<file path="config.mk">
export PLATFORM = asap7
export DESIGN_NAME = phy_tx_lane_ctrl
export DESIGN_NICKNAME = d
export VERILOG_FILES = /design/src/rtl/phy_tx_lane_ctrl.sv
export SDC_FILE = /design/constraint.sdc
export NUM_CORES = 1
export LEC_CHECK = 0
export BUFFER_PORTS_ARGS = -buffer_cell BUFx4_ASAP7_75t_R
export CORE_ASPECT_RATIO = 0.5
export CORE_UTILIZATION = 35
export CORNER = BC
export DETAILED_ROUTE_END_ITERATION = 10
export PLACE_DENSITY = 0.65
export SLEW_MARGIN = 20
export SYNTH_ARGS = -nofsm -noshare
export SYNTH_HDL_FRONTEND = slang
export SYNTH_SLANG_ARGS = --single-unit
</file>
<file path="constraint.sdc">
# times in ps, capacitances in fF
create_clock -name clk_4f -period 270 [get_ports clk_4f]
set_clock_uncertainty 20 [all_clocks]
set_input_delay 40.5 -clock clk_4f [delete_from_list [all_inputs] [get_ports clk_4f]]
set_output_delay 40.5 -clock clk_4f [all_outputs]
set_load 2 [all_outputs]
</file>
<file path="src/rtl/phy_tx_lane_ctrl.sv">
// phy_tx_lane_ctrl: PCIe transmit-lane sequencer (COM training burst, IDL fill, payload, periodic COM insertion)
module phy_tx_lane_ctrl #(
  parameter int          COM_COUNT    = 4,
  parameter int          SKP_INTERVAL = 16,
  parameter logic [7:0]  IDL_SYM      = 8'h7C,
  parameter logic [7:0]  COM_SYM      = 8'hBC
) (
  input  logic       clk_4f,
  input  logic       reset_L,
  input  logic       enable,
  input  logic       fifo_empty,
  input  logic [7:0] fifo_data,
  output logic       fifo_pop,
  output logic [7:0] data_out,
  output logic       active,
  output logic       sync_done,
  output logic [1:0] state
);
  localparam int CW = $clog2(COM_COUNT) + 1;
  localparam int SW = $clog2(SKP_INTERVAL);
  localparam logic [CW-1:0] COM_LAST = CW'(COM_COUNT - 1);
  localparam logic [SW-1:0] SKP_LAST = SW'(SKP_INTERVAL - 1);
  typedef enum logic [1:0] {OFF = 2'd0, SYNC = 2'd1, IDLE = 2'd2, DATA = 2'd3} st_t;
  st_t st, st_n;
  logic [CW-1:0] com_cnt, com_n;
  logic [SW-1:0] skp_cnt, skp_n;
  logic [7:0] dout_n;
  logic act_n, sync_n, traffic, skp_due;
  assign traffic  = (st == IDLE) || (st == DATA);
  assign skp_due  = traffic && (skp_cnt == SKP_LAST);
  assign fifo_pop = enable && traffic && !fifo_empty && !skp_due;
  assign state    = st;
  always_comb begin
    st_n   = st;
    com_n  = com_cnt;
    skp_n  = skp_cnt;
    dout_n = 8'h00;
    act_n  = 1'b0;
    sync_n = sync_done;
    if (!enable) begin
      st_n   = OFF;
      com_n  = '0;
      skp_n  = '0;
      sync_n = 1'b0;
    end else if (st == OFF) begin
      st_n = SYNC;
    end else if (st == SYNC) begin
      dout_n = COM_SYM;
      st_n   = (com_cnt == COM_LAST) ? IDLE : SYNC;
      com_n  = (com_cnt == COM_LAST) ? '0 : com_cnt + 1'b1;
      sync_n = sync_done || (com_cnt == COM_LAST);
    end else begin
      // a due COM holds the state and lets the FIFO head wait one cycle
      skp_n  = skp_due ? '0 : skp_cnt + 1'b1;
      dout_n = skp_due ? COM_SYM : (fifo_pop ? fifo_data : IDL_SYM);
      act_n  = fifo_pop;
      st_n   = skp_due ? st : (fifo_pop ? DATA : IDLE);
    end
  end
  always_ff @(posedge clk_4f or negedge reset_L) begin
    if (!reset_L) begin
      st        <= OFF;
      com_cnt   <= '0;
      skp_cnt   <= '0;
      data_out  <= 8'h00;
      active    <= 1'b0;
      sync_done <= 1'b0;
    end else begin
      st        <= st_n;
      com_cnt   <= com_n;
      skp_cnt   <= skp_n;
      data_out  <= dout_n;
      active    <= act_n;
      sync_done <= sync_n;
    end
  end
endmodule
</file>
<file path="asap7_excerpts/config.mk">
# Some lines of asap7/config.mk
# A value set with ?= is a default, which the design's own settings replace.
export DONT_USE_CELLS          = *x1p*_ASAP7* *xp*_ASAP7*
export DONT_USE_CELLS          += SDF* ICG*
export IO_PLACER_H             ?= M4
export IO_PLACER_V             ?= M5
export PLACE_DENSITY ?= 0.60
export MIN_ROUTING_LAYER       ?= M2
export MIN_CLK_ROUTING_LAYER   ?= M4
export MAX_ROUTING_LAYER       ?= M7
</file>
<file path="asap7_excerpts/tech.lef">
# Some lines of asap7/lef/asap7_tech_1x_201209.lef
LAYER M2
  TYPE ROUTING ;
  DIRECTION HORIZONTAL ;
  WIDTH 0.018 ;
  PITCH 0.045 0.036 ;
END M2
LAYER M3
  TYPE ROUTING ;
  DIRECTION VERTICAL ;
  PITCH 0.036 ;
  WIDTH 0.018 ;
END M3
LAYER M4
  TYPE ROUTING ;
  DIRECTION HORIZONTAL ;
  PITCH 0.048 ;
  WIDTH 0.024 ;
END M4
LAYER M5
  TYPE ROUTING ;
  DIRECTION VERTICAL ;
  PITCH 0.048 ;
  WIDTH 0.024 ;
END M5
LAYER M6
  TYPE ROUTING ;
  DIRECTION HORIZONTAL ;
  PITCH 0.064 ;
  WIDTH 0.032 ;
END M6
LAYER M7
  TYPE ROUTING ;
  DIRECTION VERTICAL ;
  PITCH 0.064 ;
  WIDTH 0.032 ;
  TYPE ROUTING ;
  DIRECTION VERTICAL ;
END M7
# Some lines of asap7/lef/asap7sc7p5t_28_R_1x_220121a.lef
SITE asap7sc7p5t
  CLASS CORE ;
  SIZE 0.054 BY 0.270 ;
END asap7sc7p5t
</file>
<file path="asap7_excerpts/setRC.tcl">
# Some lines of asap7/setRC.tcl
# kohm/um and fF/um, for estimates until the routed wires are extracted.
set_layer_rc -layer M2 -resistance 4.62311E-02 -capacitance 1.84542E-01
set_layer_rc -layer M3 -resistance 3.63251E-02 -capacitance 1.53955E-01
set_layer_rc -layer M4 -resistance 2.03083E-02 -capacitance 1.89434E-01
set_layer_rc -layer M5 -resistance 1.93005E-02 -capacitance 1.71593E-01
set_layer_rc -layer M6 -resistance 1.18619E-02 -capacitance 1.76146E-01
set_layer_rc -layer M7 -resistance 1.25311E-02 -capacitance 1.47030E-01
set_wire_rc -signal -resistance 3.23151E-02 -capacitance 1.73323E-01
set_wire_rc -clock -resistance 5.13971E-02 -capacitance 1.44549E-01
</file>
<file path="asap7_excerpts/cells.lib">
/* An excerpt, not the whole library; the values are those that the flow read. It holds, for a
   selection of cell families, the type with the most instances after synthesis (run 1). Some cells
   of the worst setup path after synthesis (run 1) are included. Some of that path's arcs have their
   delay table, with only the index points near the path's slews and loads. Units and nominal
   conditions, the same in each file, are given once. Other cells, attributes and tables are
   omitted. */
/* asap7/lib/NLDM/asap7sc7p5t_INVBUF_RVT_FF_nldm_220122.lib.gz */
library (asap7sc7p5t_INVBUF_RVT_FF_nldm_211120) {
  delay_model : table_lookup;
  capacitive_load_unit (1,ff);
  leakage_power_unit : "1pW";
  time_unit : "1ps";
  voltage_unit : "1V";
  nom_temperature : 0;
  nom_voltage : 0.77;
  operating_conditions (PVT_0P77V_0C) {
    process : 1;
    temperature : 0;
    voltage : 0.77;
  }
  lu_table_template (delay_template_7x7_x1) {
    variable_1 : input_net_transition;
    variable_2 : total_output_net_capacitance;
  }
  cell (BUFx6f_ASAP7_75t_R) {
    area : 0.1458;
    pin (Y) {
      direction : output;
      function : "A";
      timing () {
        related_pin : "A";
        timing_sense : positive_unate;
        timing_type : combinational;
        cell_fall (delay_template_7x7_x1) {
          index_1 ("5, 10");
          index_2 ("2.88, 5.76");
          values ( \
            "11.6621, 13.293", \
            "13.3651, 14.9841" \
          );
        }
      }
    }
    pin (A) {
      direction : input;
      capacitance : 1.33316;
    }
  }
  cell (INVx1_ASAP7_75t_R) {
    area : 0.04374;
    leakage_power () {
      value : 32.6162;
    }
    pin (Y) {
      direction : output;
      function : "!A";
    }
    pin (A) {
      direction : input;
      capacitance : 0.683716;
    }
  }
}
/* asap7/lib/NLDM/asap7sc7p5t_OA_RVT_FF_nldm_211120.lib.gz */
library (asap7sc7p5t_OA_RVT_FF_nldm_211120) {
  cell (OA21x2_ASAP7_75t_R) {
    area : 0.10206;
    leakage_power () {
      value : 118.393;
    }
    pin (Y) {
      direction : output;
      function : "(A1 * B) + (A2 * B)";
    }
    pin (A1) {
      direction : input;
      capacitance : 0.618357;
    }
    pin (A2) {
      direction : input;
      capacitance : 0.64849;
    }
    pin (B) {
      direction : input;
      capacitance : 0.636321;
    }
  }
}
/* asap7/lib/NLDM/asap7sc7p5t_SIMPLE_RVT_FF_nldm_211120.lib.gz */
library (asap7sc7p5t_SIMPLE_RVT_FF_nldm_250407) {
  lu_table_template (delay_template_7x7) {
    variable_1 : input_net_transition;
    variable_2 : total_output_net_capacitance;
  }
  cell (AND3x1_ASAP7_75t_R) {
    area : 0.08748;
    cell_leakage_power : 64.4823;
    leakage_power () {
      value : 64.4823;
    }
    pin (Y) {
      direction : output;
      function : "(A * B * C)";
    }
    pin (A) {
      direction : input;
      capacitance : 0.653322;
    }
    pin (B) {
      direction : input;
      capacitance : 0.612447;
    }
    pin (C) {
      direction : input;
      capacitance : 0.645417;
    }
  }
  cell (AND4x2_ASAP7_75t_R) {
    area : 0.11664;
    pin (Y) {
      direction : output;
      function : "(A * B * C * D)";
      timing () {
        related_pin : "D";
        timing_sense : positive_unate;
        timing_type : combinational;
        cell_fall (delay_template_7x7) {
          index_1 ("10, 20");
          index_2 ("1.44, 2.88");
          values ( \
            "15.3829, 17.5674", \
            "18.686, 20.855" \
          );
        }
      }
    }
    pin (A) {
      direction : input;
      capacitance : 0.656848;
    }
    pin (B) {
      direction : input;
      capacitance : 0.613642;
    }
    pin (C) {
      direction : input;
      capacitance : 0.611367;
    }
    pin (D) {
      direction : input;
      capacitance : 0.629098;
    }
  }
  cell (NAND2x1_ASAP7_75t_R) {
    area : 0.08748;
    cell_leakage_power : 73.0228;
    leakage_power () {
      value : 73.0228;
    }
    pin (Y) {
      direction : output;
      function : "(!A) + (!B)";
    }
    pin (A) {
      direction : input;
      capacitance : 1.07898;
    }
    pin (B) {
      direction : input;
      capacitance : 1.08055;
    }
  }
  cell (OR4x2_ASAP7_75t_R) {
    area : 0.11664;
    pin (Y) {
      direction : output;
      function : "(A) + (B) + (C) + (D)";
      timing () {
        related_pin : "D";
        timing_sense : positive_unate;
        timing_type : combinational;
        cell_fall (delay_template_7x7) {
          index_1 ("10, 20, 40, 80");
          index_2 ("2.88, 5.76");
          values ( \
            "35.6892, 40.9294", \
            "37.1541, 42.398", \
            "39.7872, 45.0362", \
            "43.728, 49.1391" \
          );
        }
      }
    }
    pin (A) {
      direction : input;
      capacitance : 0.656953;
    }
    pin (B) {
      direction : input;
      capacitance : 0.61397;
    }
    pin (C) {
      direction : input;
      capacitance : 0.611683;
    }
    pin (D) {
      direction : input;
      capacitance : 0.629715;
    }
  }
}
/* asap7/lib/NLDM/asap7sc7p5t_SEQ_RVT_FF_nldm_220123.lib */
library (asap7sc7p5t_SEQ_RVT_FF_nldm_220123) {
  lu_table_template (delay_template_7x7) {
    variable_1 : input_net_transition;
    variable_2 : total_output_net_capacitance;
  }
  cell (DFFASRHQNx1_ASAP7_75t_R) {
    area : 0.37908;
    leakage_power () {
      value : 190.671;
    }
    pin (QN) {
      direction : output;
      function : "IQN";
      timing () {
        related_pin : "CLK";
        timing_sense : non_unate;
        timing_type : rising_edge;
        cell_fall (delay_template_7x7) {
          index_1 ("5, 10");
          index_2 ("2.88, 5.76, 11.52");
          values ( \
            "46.7566, 56.3899, 71.9257", \
            "48.2945, 57.9249, 73.4601" \
          );
        }
      }
    }
    pin (CLK) {
      direction : input;
      capacitance : 0.503152;
    }
    pin (D) {
      direction : input;
      capacitance : 0.623429;
    }
    pin (RESETN) {
      direction : input;
      capacitance : 0.802909;
    }
    pin (SETN) {
      direction : input;
      capacitance : 1.16446;
    }
    ff (IQN,IQNN) {
      clear : "!SETN";
      clocked_on : "CLK";
      next_state : "!D";
      preset : "!RESETN";
    }
  }
}
</file>
The excerpt's cells in the synthesized netlist (run 1):

Instances and area
* DFFASRHQNx1: number 19, total area 7.203 um^2
* INVx1: number 17, total area 0.744 um^2
* OA21x2: number 8, total area 0.816 um^2
* AND3x1: number 7, total area 0.612 um^2
* NAND2x1: number 3, total area 0.262 um^2
* BUFx6f: number 2, total area 0.292 um^2
* AND4x2: number 1, total area 0.117 um^2
* OR4x2: number 1, total area 0.117 um^2
* types not in the excerpt (16): number 23, total area 2.639 um^2
* total: number 81, total area 12.801 um^2

Worst setup path after synthesis (run 1), arc by arc:

No wires, ideal clock.

* path kind: register to output
* launch clock arrival: 0.0 ps

Arc by arc
* DFFASRHQNx1: pins CLK to QN, transitions rise to fall, input slew 0.0 ps, fanout 6, load 4.62 fF, cell delay 51.0 ps
* OR4x2: pins D to Y, transitions fall to fall, input slew 35.1 ps, fanout 4, load 3.58 fF, cell delay 40.4 ps
* AND4x2: pins D to Y, transitions fall to fall, input slew 17.9 ps, fanout 1, load 1.33 fF, cell delay 17.8 ps
* BUFx6f: pins A to Y, transitions fall to fall, input slew 6.7 ps, fanout 5, load 4.75 fF, cell delay 13.3 ps

* data arrival time: 122.6 ps
* required time: 209.5 ps
* slack: 86.9 ps

==> qor.csv, run 1 <==
metric,value,unit
drc,0,
clk_latency,33,ps
hold_class,in -> reg,
worstPathArrival,184,ps
core,34.3,µm²
portBuffers,24,
gr-usage-all-layers,4.01,%
ys_seq_elements,19,
power.total,0.152,mW
numCtsBuffers,3,
multi_input_area,4.34,µm²
power.leakage,7.60,nW
min_period,244,ps
cts_hold_buf,3,
cap_violations,0,
hold_viol_final,0,
finalNetCount,141,
min_from,fifo_data[0],
clock-sinks,19,
grt_start_max_net_pins,20,
vias,846,
via_per_inst,5.35,
rsz0062_at_grt,no,
n_antenna_cell,0,
dr.pass1.iters,2,
cts_tree,built,
dpl.hpwl,169,µm
stdcell_area,17.1,µm²
timing_worst_setup_path_type,reg -> out,
drtAntennaViolNets,0,
irDropWorstVdd,1940,µV
grt_pass1_vias,772,
critical_path_required,210,ps
ys_seq_area_share,56.3,%
cts-root-buf,BUFx2,
syn_inst,81,
die_y,6.28,µm
wl_per_cell,1.32,µm
gr-total-overflow,0,
period_share,90.4,%
dp_cells,150,
die_w,10.6,µm
regArea,7.20,µm²
gp_congestion,0.497,
finalSetupViolations,0,
powerDensity,8880,mW/mm²
pin_count,25,
final_util,49.9,%
whs_path_depth,2,
syn_area,12.8,µm²
num_rows,15,
status,completed,
syn_avg_cell_area,0.158,µm²
cp-end-kind,output pin,
reg2regPathDepth,3,
relSlewSlack,77.2,%
rrSetupSlack,86,ps
area_growth,33.8,%
min_to,data_out[0]$_DFF_PN0_,
r2r_start,state[1]$_DFFE_PN0P_,
drv_slew,0,
finalNonFillerCells,158,
design.die.area,66.2,µm²
clock_tree.buffer_depth,2,
initial_core_util,37.3,%
ys_warn_count,1,
drive_gt1_share,40.6,%
cts_resized,0,
cts_htree_levels,1,
final_cell_mix,"BUFx4 (24), DFFASRHQNx1 (19), TIEHIx1 (19)",
setup_tns,0,ps
ys_types,24,
drt-initial-drc-count,18,
path_clk_slew,23,ps
final_common_cell,BUFx4,
timing.rr.end,state[0]$_DFFE_PN0P_,
critPathMaxFanout,9,
post_dp_cell_area,16.5,µm²
grt_pass1_wl,329,µm
max_clock_freq,4.10,GHz
cts_setup_buffers,0,
fillers,164,
wirelength,209,µm
cp-start-kind,flip-flop,
worst_slew_pin_slew,73.0,ps
per-layer routing:
| layer | track usage [%] | share of wire, % | wire length [µm] | vias to the layer above |
|---|---|---|---|---|
| M1 | - | - | - | 334 |
| M2 | 6.92 | 32 | 66 | 440 |
| M3 | 7.85 | 47 | 99 | 49 |
| M4 | 2.26 | 12 | 25 | 23 |
| M5 | 2.81 | 8.1 | 17 | 0 |
| M6 | 0 | 0 | 0 | 0 |
| M7 | 0 | 0 | 0 | - |
registers in the layout, indices dropped and copies added, names as in the netlist:
signal     cells
skp_cnt        4
sync_done      1
com_cnt        3
state          2
data_out       8
active         1
power breakdown:
group / switching (mW) / internal (mW)
registers: 0.00247 / 0.0685
logic: 0.0138 / 0.0167
clock network: 0.0309 / 0.0198
cell usage after synthesis, drive strengths merged:
library cell  count  area share (%)
AND4              1            0.91
NAND3             1             1.3
OR4               3             2.5
XOR2              1             1.3
AOI21             1            0.91
AO31              1             1.8
TIEHI             1            0.34
OR2               1            0.68
NOR2              1            0.68
OAI21             1            0.91
OA31              2             3.4
AND2              4             2.7
OA21              8             6.4
INV              18             6.6
AND3              7             4.8
OR3               3             2.1
NAND2             3             2.1
DFFASRHQN        19              56
BUF               3             2.8
OR5               1            0.91
AO21              1            0.68
worst max-delay path: stages (launching register included):
cell	delay (ps)
DFFASRHQNx1	73
INVx5	19
AND4x2	34
BUFx4	22
worst max-delay path by stage:
stage	slack [ps]	to	startpoint	depth (start not counted)
floorplan	87	fifo_pop	skp_cnt[0]$_DFFE_PN0P_	3
global placement	69	fifo_pop	state[1]$_DFFE_PN0P_	3
detailed placement	67	fifo_pop	state[1]$_DFFE_PN0P_	3
CTS	27	fifo_pop	state[1]$_DFFE_PN0P_	3
global route	20	fifo_pop	state[1]$_DFFE_PN0P_	3
finish	26	fifo_pop	state[1]$_DFFE_PN0P_	3
metrics by stage:
stage               hold WS [ps]  setup slack, ps
finish                      2.48             25.9
global route               0.157             20.5
floorplan                   3.60             86.9
global placement            19.5             68.8
detailed placement          20.3             66.8
CTS                         1.50             26.7
layout make-up:
cell class | count | share of cell area, %
sequential | 19 | 42.0
multi-input combinational | 40 | 25.4
timing repair buffer | 28 | 16.0
tap | 30 | 5.11
inverter | 18 | 4.94
tie | 19 | 4.85
clock buffer | 4 | 1.70
kinds of logic (layout without fill, tap and decap cells):
kind of cell	Yosys count	in the layout	synth area share (%)
other cells	1	19	0.342
xor+xnor	1	1	1.25
simple gates	25	25	18.6
flops	19	19	56.3
compound gates	14	14	14.1
buf+inv	21	50	9.45
Note: power is estimated with default switching activity, not from simulation.
==> run 2: changes to the inputs <==
- BUFFER_PORTS_ARGS: -buffer_cell BUFx4_ASAP7_75t_R -> unset
- DONT_BUFFER_PORTS: unset -> 1
- PLACE_DENSITY: 0.65 -> 0.58
==> qor.csv, run 2 (synthesis results as in run 1) <==
metric,value,unit,change
final_cell_mix,"BUFx2 (22), DFFASRHQNx1 (19), TIEHIx1 (19)",,
multi_input_area,4.34,µm²,unchanged
die_y,6.28,µm,unchanged
portBuffers,0,,-100%
largest_reg_flops,8,,unchanged
worst-path-buf-inv,1,,-1
path_clk_slew,24,ps,about the same
n_antenna_cell,0,,unchanged
drive_gt1_share,36.1,%,-4.5 points
cts_resized,0,,unchanged
gp_congestion,0.522,,+5.0%
drv_slew,0,,unchanged
finalWorstSetupSlack,43.4,ps,+17.5 ps
cp_top_family,flip-flops,,
clock_tree.buffer_depth,2,,unchanged
cap_violations,0,,unchanged
gr-total-overflow,0,,unchanged
critPathMaxFanout,9,,unchanged
grt_pass1_wl,326,µm,-0.91%
crit_path_top_delay_cell,DFFASRHQNx1,,
drc,0,,unchanged
worst_slew_pin_slew,71.8,ps,-1.29 ps
grt_pass1_vias,746,,-3.4%
whs,1.76,ps,-0.724 ps
cts_tree,built,,
gr-usage-all-layers,3.86,%,-0.15 points
grt_start_max_net_pins,20,,unchanged
numCtsBuffers,3,,unchanged
hold_class,in -> async,,
fillers,175,,+6.7%
finalSetupViolations,0,,unchanged
status,completed,,
wl_per_cell,1.36,µm,+2.5%
vias,823,,-2.7%
worstPathArrival,166,ps,-18 ps
min_period,227,ps,-17.5 ps
reg.largest.list,"data_out x8, skp_cnt x4, com_cnt x3",,
initial_core_util,37.3,%,unchanged
startpoint,state[1]$_DFFE_PN0P_,,
regArea,7.20,µm²,unchanged
power.total,0.169,mW,+11%
die_w,10.6,µm,unchanged
design.die.area,66.2,µm²,unchanged
max_clock_freq,4.41,GHz,+7.7%
r2r_start,state[1]$_DFFE_PN0P_,,
relSlewSlack,77.6,%,+0.40 points
cpPeakStageDelay,73,ps,about the same
cts-root-buf,BUFx2,,
setup_tns,0,ps,unchanged
cts_setup_buffers,0,,unchanged
core,34.3,µm²,unchanged
finalNetCount,132,,-6.4%
pin_count,25,,unchanged
power.leakage,6.47,nW,-15%
irDropWorstVdd,2280,µV,+17%
num_rows,15,,unchanged
dp_slack,83.5,ps,+16.7 ps
largest-register,data_out,,
drtAntennaViolNets,0,,unchanged
cp-end-kind,output pin,,
final_common_cell,BUFx2,,
wirelength,202,µm,-3.3%
hold_viol_final,0,,unchanged
rsz0062_at_grt,no,,
dr.pass1.iters,2,,unchanged
area_growth,24.5,%,
drt-initial-drc-count,34,,+16
cp-start-kind,flip-flop,,
crit_chain,"INVx5, AND4x2",,
cts_htree_levels,1,,unchanged
clk_latency,33,ps,about the same
clock-sinks,19,,unchanged
dpl.hpwl,156,µm,-7.7%
timing_worst_setup_path_type,reg -> out,,
via_per_inst,5.52,,+3.2%
critical_path_required,210,ps,about the same
powerDensity,10600,mW/mm²,+19%
period_share,83.9,%,-6.5 points
## run 2: metrics by stage
stage	instances	cell area, µm²	utilization, %
floorplan	99	13.6	-
global placement	126	14.1	41.1
detailed placement	126	14.1	41.1
CTS	148	15.9	46.2
finish	149	15.9	46.4
global route	149	15.9	46.4
## run 2: timing repair
action / in CTS / in global routing
hold buffers: 18 / 1
endpoints found under the hold margin: 38 / 1
setup endpoints to repair: 0 / 0
## run 2: layer usage
metal	up-vias	GRT usage [%]	share of wire, %	wire, µm
M1	316	-	-	-
M2	437	8.29	37	74
M3	48	6.29	43	86
M4	22	1.89	10	21
M5	0	2.88	9.4	19
M6	0	0	0	0
M7	-	0	0	0
## run 2: where the power goes
group	internal [mW]	switching (mW)
registers	0.0685	0.00250
logic	0.0115	0.0135
clock network	0.0401	0.0330
## run 2: path summary, 6_finish.rpt
check,to,slack (ps),cells after the start
worst max-delay path,fifo_pop,43,2
worst min-delay path,data_out[0]$_DFF_PN0_,2,2
worst max register to register,data_out[1]$_DFF_PN0_,75,4
worst min register to register,sync_done$_DFFE_PN0P_,20,1
max in group asynchronous,skp_cnt[2]$_DFFE_PN0P_,213,2
min in group clk_4f,com_cnt[0]$_DFFE_PN0P_,6,2
## run 2: worst reg2reg max path, stage delays in order, from the launching register on
cell and delay [ps]:
DFFASRHQNx1 73, INVx5 21, AND4x2 38, AND2x2 19
BUFx2 12
## run 2: final cells by class
type	count	share of cell area [%]
sequential	19	45.2
multi-input combinational	40	27.3
timing repair buffer	19	8.69
tap	30	5.49
inverter	18	5.31
tie	19	5.22
clock buffer	4	2.84
